<file path="config.mk">
export PLATFORM = ihp-sg13g2
export DESIGN_NAME = chan_arbiter
export DESIGN_NICKNAME = d
export VERILOG_FILES = /design/src/rtl/chan_arbiter.sv
export SDC_FILE = /design/constraint.sdc
export NUM_CORES = 1
export LEC_CHECK = 0
export ABC_AREA = 1
export BUFFER_PORTS_ARGS = -buffer_cell sg13g2_buf_2
export CAP_MARGIN = 20
export CORE_ASPECT_RATIO = 0.8
export CORE_MARGIN = 24
export CORE_UTILIZATION = 39
export CTS_BUF_LIST = sg13g2_buf_8
export DETAILED_ROUTE_END_ITERATION = 7
export REMOVE_ABC_BUFFERS = 1
export SETUP_SLACK_MARGIN = 0.3
export SYNTH_ARGS = -nofsm -noshare
export SYNTH_HDL_FRONTEND = slang
export SYNTH_SLANG_ARGS = --single-unit
</file>
<file path="constraint.sdc">
create_clock -name clk -period 1.3 [get_ports clk]
set_input_delay 0.065 -clock clk [delete_from_list [all_inputs] [get_ports clk]]
set_output_delay 0.065 -clock clk [all_outputs]
set_load 0.005 [all_outputs]
</file>
<file path="src/rtl/chan_arbiter.sv">
// rtl/chan_arbiter.sv - 9-input latched request arbiter with timed grant hold.
// Define CHAN_ARB_RR_EN for round-robin arbitration; the default build uses fixed priority with channel 8 highest.
module chan_arbiter #(
  parameter int NREQ = 9,
  parameter int CW   = 4,
  parameter int TMO  = 15
) (
  input  logic            clk,
  input  logic            rst,
  input  logic [NREQ-1:0] req,
  input  logic            mask_wr,
  input  logic [NREQ-1:0] mask_in,
  input  logic            ack,
  output logic            grant_vld,
  output logic [CW-1:0]   chan,
  output logic [NREQ-1:0] grant_oh,
  output logic            busy,
  output logic            timeout_err
);

  localparam logic [CW-1:0] NO_CHAN = {CW{1'b1}};

  typedef enum logic [1:0] {S_IDLE, S_ARB, S_GRANT, S_RELEASE} state_t;

  state_t          r_state;
  logic [NREQ-1:0] r_pend;
  logic [NREQ-1:0] r_mask;
  logic            r_grant_vld;
  logic [CW-1:0]   r_chan;
  logic [NREQ-1:0] r_grant_oh;
  logic            r_busy;
  logic            r_timeout_err;
  logic [7:0]      r_timer;
  logic [CW-1:0]   r_win;
`ifdef CHAN_ARB_RR_EN
  logic [CW-1:0]   r_ptr;
`endif

  logic [NREQ-1:0] w_cand;
  logic [NREQ-1:0] w_new;
  logic [NREQ-1:0] w_win_oh;
  logic [NREQ-1:0] w_sel_oh;
  logic [NREQ-1:0] w_pend_next;
  logic            w_found;
  logic [CW-1:0]   w_sel;
  logic            w_tmo;
  logic            w_abort;

  assign w_cand   = r_pend & ~r_mask;
  assign w_new    = req & ~r_mask;
  assign w_win_oh = NREQ'(1) << r_win;
  assign w_sel_oh = NREQ'(1) << w_sel;
  assign w_tmo    = (r_timer == 8'(TMO - 1));
  assign w_abort  = (r_state == S_GRANT) && !ack && w_tmo;

  always_comb begin
    w_found = 1'b0;
    w_sel   = '0;
`ifdef CHAN_ARB_RR_EN
    // Descend from the slot below the last winner; the last winner itself comes last.
    for (int i = 1; i <= NREQ; i++) begin
      if (!w_found && w_cand[(int'(r_ptr) + NREQ - i) % NREQ]) begin
        w_found = 1'b1;
        w_sel   = CW'((int'(r_ptr) + NREQ - i) % NREQ);
      end
    end
`else
    for (int i = 0; i < NREQ; i++) begin
      if (w_cand[i]) begin
        w_found = 1'b1;
        w_sel   = CW'(i);
      end
    end
`endif
  end

  // The served channel is resampled on release and dropped on abort; others keep accumulating.
  always_comb begin
    w_pend_next = r_pend | w_new;
    if (r_state == S_RELEASE)
      w_pend_next = (r_pend & ~w_win_oh) | w_new;
    else if (w_abort)
      w_pend_next = w_pend_next & ~w_win_oh;
  end

  always_ff @(posedge clk) begin
    if (rst) begin
      r_state       <= S_IDLE;
      r_pend        <= '0;
      r_mask        <= '0;
      r_grant_vld   <= 1'b0;
      r_chan        <= NO_CHAN;
      r_grant_oh    <= '0;
      r_busy        <= 1'b0;
      r_timeout_err <= 1'b0;
      r_timer       <= '0;
      r_win         <= '0;
`ifdef CHAN_ARB_RR_EN
      r_ptr         <= CW'(NREQ - 1);
`endif
    end else begin
      r_timeout_err <= 1'b0;
      r_pend        <= w_pend_next;
      if (mask_wr)
        r_mask <= mask_in;
      case (r_state)
        S_IDLE: begin
          if (|w_cand) begin
            r_state <= S_ARB;
            r_busy  <= 1'b1;
          end
        end
        S_ARB: begin
          if (w_found) begin
            r_state     <= S_GRANT;
            r_win       <= w_sel;
            r_chan      <= w_sel;
            r_grant_oh  <= w_sel_oh;
            r_grant_vld <= 1'b1;
            r_timer     <= '0;
          end else begin
            r_state <= S_IDLE;
            r_busy  <= 1'b0;
            r_chan  <= NO_CHAN;
          end
        end
        S_GRANT: begin
          if (ack || w_tmo) begin
            r_state     <= ack ? S_RELEASE : S_IDLE;
            r_busy      <= ack;
            r_grant_vld <= 1'b0;
            r_chan      <= NO_CHAN;
            r_grant_oh  <= '0;
            r_timer     <= '0;
            r_timeout_err <= !ack;
`ifdef CHAN_ARB_RR_EN
            r_ptr       <= r_win;
`endif
          end else begin
            r_timer <= r_timer + 8'd1;
          end
        end
        S_RELEASE: begin
          r_state <= S_IDLE;
          r_busy  <= 1'b0;
        end
        default: begin
          r_state <= S_IDLE;
          r_busy  <= 1'b0;
        end
      endcase
    end
  end

  assign grant_vld   = r_grant_vld;
  assign chan        = r_chan;
  assign grant_oh    = r_grant_oh;
  assign busy        = r_busy;
  assign timeout_err = r_timeout_err;

endmodule

</file>
---- Word level (Yosys, flattened, before mapping) ----
Index checks and enable logic that the tools add are counted.
storage, ports and cells
  logic and storage cells ................. 85
  output and inout port bits .............. 16
  register bits ........................... 48
operators by class
  mux-type cells .......................... 40
  reductions and logical operators ........ 14
  eq/ne operators ......................... 8
  shifts and indexed selects .............. 2
  bitwise logic cells ..................... 10
  $add $sub $neg .......................... 1
operator list
  kind                                                                    count
  9-bit bitwise AND                                                       4
  4-bit two-way mux                                                       9
  9-bit two-way mux                                                       4
  9-bit NOT                                                               2
  9-bit OR                                                                2
  9-bit case mux with 2 select lines                                      1
  1-bit by 4-bit left shift with 9-bit output (first input constant)      2
  8-bit two-way mux                                                       2
  8-bit case mux with 2 select lines                                      1
  1-bit two-way mux                                                       15
  9-bit OR reduction                                                      1
  8-bit by 1-bit adder with 8-bit output (second input constant)          1
  8-bit by 4-bit equality test with 1-bit output (second input constant)  1
  2-bit two-way mux                                                       4
  2-bit case mux with 4 select lines                                      1
  4-bit case mux with 2 select lines                                      1
  2-bit AND reduction                                                     4
  2-bit inequality test (second input constant)                           3
  3-bit AND reduction                                                     2
  2-bit equality test (second input constant)                             2
  1-bit case mux with 4 select lines                                      1
  3-bit OR reduction                                                      1
  2-bit by 1-bit equality test with 1-bit output (second input constant)  1
  1-bit logical AND                                                       2
  7 further kinds                                                         8

---- Longest topological paths before layout ----
Gate-level depths: netlist of run 1.
  depth in word-level cells ............... 13
  depth in mapped cells ................... 12
  depth with buffers taken out ............ 12

---- Worst setup path before layout of run 1 ----
No wires, ideal clock.
  path kind ............................... reg-to-reg
  from .................................... reg r_state[1]
  to ...................................... reg r_pend[3]
  path slack .............................. 295 ps
  cell stages (with the launch flop) ...... 10
  path buffers ............................ 1
  library setup time ...................... 123 ps
  data arrival time ....................... 882 ps
  data required time ...................... 1177 ps
  cells stage by stage .................... dfrbpq_1 inv_1 nor2_1 inv_1 nor2_2 nor2b_2 nand3_1 buf_2 o21ai_1 a21oi_1
between the ends
  longest elaborated chain between the ends .. 5
  elaborated cells on any way between the ends .. 6
RTL lines
  item                             RTL line  text
  start, declared                  25        state_t r_state;
  start signal, assigned           129       r_state <= ack ? S_RELEASE : S_IDLE;
  2-bit equality test              54        assign w_abort = (r_state == S_GRANT) && !ack && w_tmo;
  1-bit logical AND (2 in series)  54
  9-bit two-way mux                82        else if (w_abort)
  9-bit two-way mux *              80        if (r_state == S_RELEASE)
  end signal, assigned             103       r_pend <= w_pend_next;
  end, declared                    26        logic [NREQ-1:0] r_pend;
Mark *: on every way between the ends. The rest lies on a longest branch, timed or not.
A chain may end at the register's enable or synchronous reset.

---- Worst setup path after layout of run 1 ----
  from .................................... reg r_mask[6]
  to ...................................... reg r_grant_oh[2], in the netlist grant_oh[2]
between the ends
  longest elaborated chain between the ends .. 8
  elaborated cells on any way between the ends .. 13
RTL lines
  item                                         RTL line  text
  start, declared                              27        logic [NREQ-1:0] r_mask;
  start signal, assigned                       105       r_mask <= mask_in;
  9-bit NOT *                                  49        assign w_cand = r_pend & ~r_mask;
  9-bit bitwise AND *                          49
  4-bit two-way mux (3 in series)              69        if (w_cand[i]) begin
  1-bit by 4-bit left shift with 9-bit output  52        assign w_sel_oh = NREQ'(1) << w_sel;
  9-bit two-way mux                            114       if (w_found) begin
  9-bit case mux with 2 select lines           106       case (r_state)
  end signal, assigned                         118       r_grant_oh <= w_sel_oh;
  end, declared                                30        logic [NREQ-1:0] r_grant_oh;
Mark *: on every way between the ends. The rest lies on a longest branch, timed or not. The select of a mux whose other input is x is not followed.

==> reports/qor.csv, run 1 <==
metric,value,unit
status,finished clean,
cells on worst reg2reg path,9,
"commonest cells after routing, fill and taps aside","58 x buf_1, 48 x tiehi, 46 x buf_2, 39 x dfrbpq_1, 35 x nand2_1",
Final Hold Fails,0,
total grt overflow,0,
die width,169.2,microns
FP Rows,25,
max-fanout violation count,0,
vias per inst,5.232,
Nets,490,
Routability Congestion,0.5006,
via count,2438,
largest net degree at the start of global routing,9,
Num CTS Buffers,9,
DR WL/cell,21.00,microns
ANT cells,0,
Metal2 Wirelength,5.238,mm
Starting Density,40.10,%
maximum vdd drop,8.300,mV
Power Dens Cells,702.3,nW/um^2
skew final,0.002771,ns
root buffer cell,buf_8,
Die ar.,24530,sq um
CP required,1.36,ns
CTS tree,built,
clk sinks,48,
die extent in y,145.0,microns
Hold Crit Class,primary input to flip-flop,
H-tree levels,3,
Max Transition Viols Final,0,
leakage,349.9,nW
hold slack,0.07567,ns
area delta synth->final,36.82,%
largest cells by area after synthesis,"dfrbpq_1 51%, nand2_1 8.7%, nand3_1 6.5%, a21oi_1 5.3%, o21ai_1 3.6%",
final setup violation count,0,
Clock Latency Late Sink,0.18,ns
crit end category,flip-flop,
Core Footprint,11430,sq um
fmax,907.7,MHz
Max Buffers Root-to-Sink,2,
Initial DRC Count,138,
PortBufs,37,
Post-route DRC,0,
Max-cap violations,0,
Non-Filler Instances,466,
DP HPWL,6.881,mm
synth unique cells,26,
IO Count,38,
WP data arrival,1.16,ns
maximum fanout along the worst path,3,
"Clk pin slew, worst setup/hold paths",0.03,ns
first-pass GRT wire length,14.79,mm
WL Metal4,262,microns
"most common cell after layout, fill and taps aside",buf_1,
WL Metal3,4.283,mm
Yosys top cell area share,51.31,%
DRT antenna net count,0,
initial antenna violation count,0,
Yosys Warn Count,1,
GRT Total Usage,5.282,%
"Avg Cell Area, Syn",14.93,sq um
Worst Setup Start Kind,flip-flop,
Top Layer Used,Metal4,
vias in the first global route,2504,
Slew Limit Headroom,90.77,%
Setup TNS,0,ns
share of cells above drive strength 1,32.19,%
Synth Register Bits,48,
mapped cell area,4583,sq um
"Min Clock Period, post-route",1.102,ns
placed insts,402,
cell taking the most area after synthesis,dfrbpq_1,
worst-margin pin slew,0.2314,ns
period utilisation layout,84.74,%
critical path class,flip-flop to flip-flop,
"Seq/Total Area, Yosys",51.31,%
cells after synthesis,307,
TritonRoute pass-1 iters,4,
RSZ-0062 raised after global routing,yes,
final wirelength,9.784,mm
hold depth,3,
Tap Count,0,
-- report_power, final --
group | internal [mW] | total [mW] | switching, mW
clock | 0.508 | 0.869 | 0.361
combinational | 0.542 | 1.16 | 0.618
sequential | 2.27 | 2.37 | 0.105
-- metal layers --
metal   track usage (%)  vias up
Metal1                -     1332
Metal2            12.70     1054
Metal3            8.811       52
Metal4                0        0
Metal5                0        -
-- sequential cells by signal, indices dropped and copies added (netlist names) --
| signal | cells |
|---|---|
| busy | 1 |
| r_mask | 9 |
| r_state | 2 |
| chan | 4 |
| grant_vld | 1 |
| grant_oh | 9 |
| r_pend | 9 |
| r_timer | 8 |
| timeout_err | 1 |
| r_win | 4 |
-- Yosys cell counts --
master     n
buf_2      1
a221oi_1   2
a21oi_1   27
and2_1     1
nand3_1   33
nor2b_1    6
dfrbpq_1  48
xor2_1     1
nand2b_1  10
nor2_1    18
nor2_2     4
nand2_1   55
a22oi_1    7
o21ai_1   18
xnor2_1    5
nand4_1    3
inv_1     20
and3_1     1
nor2b_2    1
tiehi      1
nor3_1    14
nand2_2   12
buf_1      7
nor3_2     1
buf_8      1
inv_2     10
-- cell families after synthesis --
family                    after synthesis  share of synthesized area, %
DFF                                    48                         51.31
buffers and inverters                  39                         5.780
xor gates and xnor gates                6                         1.900
and+or+nand+nor                       159                         29.65
AOI/OAI and AO/OA                      54                         11.20
other                                   1                        0.1584
-- path summary, 6_finish.rpt --
kind	endpoint	startpoint	slack, ns
max	grant_oh[2]$_SDFFE_PP0P_	r_mask[6]$_SDFFE_PP0P_	0.20
min	r_pend[3]$_SDFF_PP0_	req[3]	0.08
max reg2reg	grant_oh[2]$_SDFFE_PP0P_	r_mask[6]$_SDFFE_PP0P_	0.20
min reg2reg	grant_oh[2]$_SDFFE_PP0P_	grant_oh[2]$_SDFFE_PP0P_	0.29
-- through the flow --
step | util, % | power [mW] | setup WS, ns | instance area (sq um)
finish | 54.86 | 4.404 | 0.1983 | 6271
global placement | 46.70 | 3.212 | 0.09910 | 5338
detailed placement | 46.70 | 3.222 | 0.07086 | 5338
floorplan | - | 2.871 | 0.1306 | 4841
CTS | 52.37 | 4.286 | 0.2256 | 5986
global route | 54.86 | 4.619 | 0.09520 | 6271
-- layout make-up --
| cell class | count | area (sq um) |
|---|---|---|
| clock buffers | 9 | 212.3 |
| fillers | 677 | 5160 |
| inverters | 30 | 188.7 |
| multi-input cells | 219 | 2154 |
| flip-flops and latches | 48 | 2368 |
| tie cells | 48 | 348.4 |
| repair buffers | 112 | 999.7 |
-- repair_timing --
item / in CTS / in global routing
gates resized for setup: 36 / 41
setup endpoints to repair: 36 / 37
hold buffers: 0 / 0
setup buffers: 40 / 15
pin swaps: 7 / 22
hold endpoints to repair: 0 / 0
-- critical path, cell delays in order (launching register included) --
cell and delay [ns]:
dfrbpq_1 0.18, inv_2 0.04, nand2_2 0.04, nand2_2 0.08, buf_1 0.09, o21ai_1 0.21
nand2_1 0.11, nor2_2 0.11, nand2_1 0.08, nand2_1 0.04
No activity file was read; power rests on OpenSTA's default activity.
==> run 2, diff against run 1 <==
==> constraint.sdc (replaced) <==
create_clock -name clk -period 0.9 [get_ports clk]
set_input_delay 0.045 -clock clk [delete_from_list [all_inputs] [get_ports clk]]
set_output_delay 0.045 -clock clk [all_outputs]
set_load 0.005 [all_outputs]
==> run 2 against run 1 <==
Against the previous run: the run now ends with setup timing unresolved; combinational power rose by 65%; non-clock buffer count rose by 43; die area did not move; sequential power rose by 44%; global-route usage rose by 0.13 points; wire length fell by 0.73%; first-iteration DRC count fell by 46%; largest cell class unchanged.
==> reports/qor.csv, run 2 (synthesized netlist as in run 1, its figures left out) <==
metric,value,unit,change
Hold Crit Class,primary input to flip-flop,,
DP Worst Slack,-0.2003,ns,-0.2711 ns
largest net degree at the start of global routing,9,,unchanged
ANT cells,0,,unchanged
Top Usage Layer GRT,Metal2,,
PnR worst setup slack,-0.2071,ns,-0.4054 ns
routing usage on Metal2,12.21,%,-0.49 points
PortBufs,37,,unchanged
initial antenna violation count,0,,unchanged
DP HPWL,7.412,mm,+7.7%
GRT Total Usage,5.414,%,+0.13 points
RSZ-0062 raised after global routing,yes,,
Nets,533,,+8.8%
Final Hold Fails,0,,unchanged
Max Buffers Root-to-Sink,2,,unchanged
critical path class,flip-flop to flip-flop,,
Hold Path Sink,r_pend[3]$_SDFF_PP0_,,
Finished Cell Area,6606,sq um,+5.4%
Overall Power,6.599,mW,+50%
crit end category,flip-flop,,
maximum fanout along the worst path,2,,-1
cells on worst reg2reg path,12,,+3
TritonRoute pass-1 iters,4,,unchanged
violated checks,setup timing,,
status,finished with violations,,
Num CTS Buffers,9,,unchanged
Slew Limit Headroom,91.86,%,+1.1 points
FP Rows,25,,unchanged
final setup violation count,39,,+39
fmax,903.3,MHz,-0.49%
"most common cell after layout, fill and taps aside",buf_1,,
H-tree levels,3,,unchanged
die extent in y,145.0,microns,unchanged
clk sinks,48,,unchanged
WP data arrival,1.17,ns,about the same
worst-margin pin slew,0.2041,ns,-0.02730 ns
via count,2520,,+3.4%
root buffer cell,buf_8,,
Initial DRC Count,75,,-46%
IO Count,38,,unchanged
Post-route DRC,0,,unchanged
hold depth,3,,unchanged
"commonest cells after routing, fill and taps aside","87 x buf_1, 61 x buf_2, 48 x tiehi, 44 x nand2_1, 41 x dfrbpq_1",,
Core Footprint,11430,sq um,unchanged
Max Transition Viols Final,0,,unchanged
placed insts,477,,+19%
Crit Reg-Reg Endpoint,chan[1]$_SDFFE_PP1P_,,
Reg2Reg Setup Slack,-0.21,ns,-0.41 ns
die width,169.2,microns,unchanged
Routability Congestion,0.5023,,+0.34%
total placed instance area,5931,sq um,+11%
vias in the first global route,2651,,+5.9%
vias per inst,4.951,,-5.4%
total grt overflow,0,,unchanged
area delta synth->final,44.14,%,
DR WL/cell,19.08,microns,-9.1%
period utilisation layout,123.0,%,+38 points
skew final,0.003145,ns,+0.0003740 ns
DRT antenna net count,0,,unchanged
Worst Setup Start Kind,flip-flop,,
Max-cap violations,0,,unchanged
first-pass GRT wire length,15.29,mm,+3.4%
final wirelength,9.713,mm,-0.73%
CTS tree,built,,
Non-Filler Instances,509,,+9.2%
worst reg2reg path startpoint,r_mask[4]$_SDFFE_PP0P_,,
Clock Latency Late Sink,0.18,ns,about the same
max-fanout violation count,0,,unchanged
Starting Density,40.10,%,unchanged
leakage,340.2,nW,-2.8%
"Min Clock Period, post-route",1.107,ns,+0.005398 ns
share of cells above drive strength 1,30.26,%,-1.9 points
Tap Count,0,,unchanged
maximum vdd drop,21.54,mV,+160%
Power Dens Cells,998.9,nW/um^2,+42%
hold_sp,req[3],,
Die ar.,24530,sq um,unchanged
"Clk pin slew, worst setup/hold paths",0.03,ns,about the same
global-route track usage on Metal3,9.649,%,+0.84 points
final core area utilization,57.79,%,+2.9 points
CP required,0.96,ns,-0.40 ns
GR Layer Usage Metal4,0.01804,%,+0.018 points
[run 2: area by class of cell]
type,count,area [sq um]
Sequential cell,48,2364
Clock buffer,9,212.3
Inverter,30,194.1
Multi-Input combinational cell,219,2137
Timing Repair Buffer,155,1350
Fill cell,635,4824
Tie cell,48,348.4
[run 2: worst max-delay path, stage by stage (launching register included)]
cell and delay [ns]:
dfrbpq_1 0.18, inv_2 0.03, nand2_2 0.03, nand2_2 0.07, nor2_2 0.07, nand3_1 0.13
buf_1 0.10, buf_2 0.08, buf_1 0.07, nand2_2 0.05, buf_1 0.07, o21ai_1 0.06
nand2_1 0.03
[run 2: stage by stage]
stage          TNS [ns]  hold slack, ns
6_report         -5.843         0.05668
5_1_grt          -9.596         0.06132
4_1_cts          -4.453         0.04171
3_5_place_dp     -5.330          0.2361
3_3_place_gp     -4.119          0.2277
2_1_floorplan    -4.562         0.09772
[run 2: worst max path at each step]
stage,from,to,slack (ns)
after global placement,r_mask[2]$_SDFFE_PP0P_,grant_oh[1]$_SDFFE_PP0P_,-0.17
final,r_mask[4]$_SDFFE_PP0P_,chan[1]$_SDFFE_PP1P_,-0.21
after floorplan,r_state[1]$_SDFFE_PP0P_,r_pend[3]$_SDFF_PP0_,-0.27
after global routing,r_mask[5]$_SDFFE_PP0P_,grant_oh[3]$_SDFFE_PP0P_,-0.31
after detailed placement,r_timer[4]$_SDFFE_PP0P_,grant_oh[1]$_SDFFE_PP0P_,-0.20
after CTS,r_mask[4]$_SDFFE_PP0P_,grant_oh[3]$_SDFFE_PP0P_,-0.17
[run 2: power by group]
group | switching (mW) | total, mW | internal, mW
combinational | 0.961 | 1.91 | 0.947
sequential | 0.143 | 3.42 | 3.28
clock | 0.535 | 1.27 | 0.735
total | 1.64 | 6.60 | 4.96
[run 2: metal layers]
layer,up-vias,wire length [microns]
Metal1,1415,-
Metal3,30,4389
Metal2,1075,5151
Metal5,-,0
Metal4,0,172
[run 2: timing repair]
item / in CTS / in global routing
endpoints found under the setup margin: 39 / 39
resized for setup: 41 / 31
hold buffers: 0 / 0
setup buffers: 10 / 13
pin swaps: 17 / 15
==> run 3, diff against run 2 <==
--- a/config.mk
+++ b/config.mk
@@ -6,13 +6,14 @@
 export NUM_CORES = 1
 export LEC_CHECK = 0
 export ABC_AREA = 1
-export BUFFER_PORTS_ARGS = -buffer_cell sg13g2_buf_2
 export CAP_MARGIN = 20
 export CORE_ASPECT_RATIO = 0.8
 export CORE_MARGIN = 24
 export CORE_UTILIZATION = 39
 export CTS_BUF_LIST = sg13g2_buf_8
 export DETAILED_ROUTE_END_ITERATION = 7
+export DONT_BUFFER_PORTS = 1
+export PLACE_DENSITY = 0.56
 export REMOVE_ABC_BUFFERS = 1
 export SETUP_SLACK_MARGIN = 0.3
 export SYNTH_ARGS = -nofsm -noshare
==> run 3 against run 2 <==
Against the previous run: the flow finishes with violations (hold timing, setup timing); sequential cell count is the same; cell count shrank 7.5%; clock skew shrank 0.0010 ns; wire length shrank 3.4%; global-route usage is essentially flat; fmax grew 5.3%; register-to-register slack gained 0.06 ns; die area is the same; design area shrank 5.8%; highest routed layer unchanged.
==> reports/qor.csv, run 3 (synthesized netlist as in run 1, its figures left out) <==
metric,value,unit,change
end of the critical path,grant_oh[0]$_SDFFE_PP0P_,,
area delta synth->final,35.75,%,
crit end category,flip-flop,,
max-fanout violation count,0,,unchanged
Reg2Reg Setup Slack,-0.15,ns,+0.06 ns
vias in the first global route,2496,,-5.8%
DP Worst Slack,-0.2372,ns,-0.03691 ns
Critical-path top delay cell,dfrbpq_1,,
initial antenna violation count,0,,unchanged
Max-cap violations,0,,unchanged
Nets,495,,-7.1%
first-pass GRT wire length,15.19,mm,-0.61%
DRT antenna net count,0,,unchanged
final wirelength,9.385,mm,-3.4%
worst setup path start,r_mask[3]$_SDFFE_PP0P_,,
Post-route DRC,0,,unchanged
Num CTS Buffers,9,,unchanged
largest net degree at the start of global routing,25,,+16
Non-Filler Instances,471,,-7.5%
Worst Setup Start Kind,flip-flop,,
GRT Total Usage,5.402,%,-0.012 points
placed insts,437,,-8.4%
Die ar.,24530,sq um,unchanged
"Clk pin slew, worst setup/hold paths",0.03,ns,about the same
CP peak stage delay,0.18,ns,about the same
RSZ-0062 raised after global routing,yes,,
Tap Count,0,,unchanged
violated checks,"hold timing, setup timing",,
via count,2371,,-5.9%
Max Buffers Root-to-Sink,2,,unchanged
Max Transition Viols Final,0,,unchanged
FP Rows,25,,unchanged
period utilisation layout,116.8,%,-6.2 points
DP HPWL,7.178,mm,-3.2%
CTS tree,built,,
"Min Clock Period, post-route",1.051,ns,-0.05582 ns
Slew Limit Headroom,92.07,%,+0.20 points
final setup violation count,39,,unchanged
hold slack,-0.07585,ns,-0.1325 ns
Hold Crit Class,primary input to flip-flop,,
worst reg2reg path startpoint,r_mask[3]$_SDFFE_PP0P_,,
Routability Congestion,0.4951,,-1.4%
share of cells above drive strength 1,23.14,%,-7.1 points
Starting Density,40.10,%,unchanged
crit path cell chain,inv_2 -> nand2_2 -> nand2_2 -> nor2_2 -> nand3_1 -> nand2_2 -> nand2_2 -> nand2_2 -> buf_2 -> nand3_1 -> nand2_1,,
CP required,0.96,ns,about the same
ANT cells,0,,unchanged
critical path class,flip-flop to flip-flop,,
Core Footprint,11430,sq um,unchanged
Crit Reg-Reg Endpoint,grant_oh[0]$_SDFFE_PP0P_,,
Clock Latency Late Sink,0.18,ns,about the same
maximum fanout along the worst path,5,,+3
maximum vdd drop,14.62,mV,-32%
"commonest cells after routing, fill and taps aside","88 x buf_1, 48 x tiehi, 43 x dfrbpq_1, 34 x nand2_1",,
die extent in y,145.0,microns,unchanged
"most used cell, CP",nand2_2,,
worst-margin pin slew,0.1990,ns,-0.005109 ns
H-tree levels,3,,unchanged
PortBufs,0,,-100%
total placed instance area,5559,sq um,-6.3%
status,finished with violations,,
final core area utilization,54.43,%,-3.4 points
fillers,687,,+8.2%
die width,169.2,microns,unchanged
Final Hold Fails,22,,+22
total grt overflow,0,,unchanged
WP data arrival,1.11,ns,-0.06 ns
IO Count,38,,unchanged
Initial DRC Count,125,,+67%
root buffer cell,buf_8,,
cts-stage hold buffer count,3,,+3
leakage,349.2,nW,+2.7%
DR WL/cell,19.93,microns,+4.4%
skew final,0.002137,ns,-0.001008 ns
TritonRoute pass-1 iters,4,,unchanged
cells on worst reg2reg path,11,,-1
Finished Cell Area,6222,sq um,-5.8%
"most common cell after layout, fill and taps aside",buf_1,,
clk sinks,48,,unchanged
vias per inst,5.034,,+1.7%
fmax,951.2,MHz,+5.3%
Power Dens Cells,1013,nW/um^2,+1.4%
PnR worst setup slack,-0.1513,ns,+0.05582 ns
-- run 3: cell count changes in the layout (fill, tap and decap cells not counted), sizes merged --
cell / previous run / this run
dlygate4sd3: 0 / 3
buf: 164 / 123
-- run 3: power breakdown --
part           switching, mW  internal [mW]  total (mW)
Clock                  0.520          0.734        1.25
Sequential             0.152           3.28        3.43
Combinational          0.855          0.764        1.62
Total                   1.53           4.77        6.30
-- run 3: cell type report --
class	count	area, sq um	share of cell area [%]
Sequential cell	48	2361	37.94
Multi-Input combinational cell	219	2123	34.12
Timing Repair Buffer	117	987.0	15.86
Tie cell	48	348.4	5.599
Clock buffer	9	212.3	3.412
Inverter	30	190.5	3.062
-- run 3: metrics by stage --
stage / power (mW) / setup TNS (ns)
after CTS: 6.216 / -3.926
final: 6.302 / -4.168
after global placement: 4.773 / -5.001
after global routing: 6.666 / -7.738
after detailed placement: 4.790 / -5.647
after floorplan: 4.146 / -4.562
-- run 3: how the worst min path moves through the flow --
| stage | startpoint | endpoint | depth (start not counted) |
|---|---|---|---|
| final | rst | r_win[3]$_SDFFE_PP0P_ | 1 |
| after global routing | rst | r_win[3]$_SDFFE_PP0P_ | 1 |
| after CTS | rst | r_win[3]$_SDFFE_PP0P_ | 1 |
| after detailed placement | rst | r_timer[5]$_SDFFE_PP0P_ | 1 |
| after global placement | rst | r_timer[7]$_SDFFE_PP0P_ | 1 |
| after floorplan | rst | r_timer[1]$_SDFFE_PP0P_ | 1 |
-- run 3: routing by layer --
layer | routed length, microns | vias to the layer above | track usage, %
Metal5 | 0 | - | 0
Metal4 | 134 | 0 | 0
Metal3 | 4244 | 29 | 9.194
Metal2 | 5006 | 1000 | 12.75
Metal1 | - | 1342 | -
-- run 3: what timing repair did --
item,in CTS,in global routing
cloned,0,0
setup buffers,12,10
endpoints found under the hold margin,25,21
pin swaps,11,17
gates resized for setup,42,25
setup endpoints to repair,39,39
-- run 3: critical path, delay by kind of cell, from the launching register on --
kind / cells / cell delay (ns)
and+or+nand+nor: 9 / 0.63
DFF: 1 / 0.18
buffers and inverters: 2 / 0.13
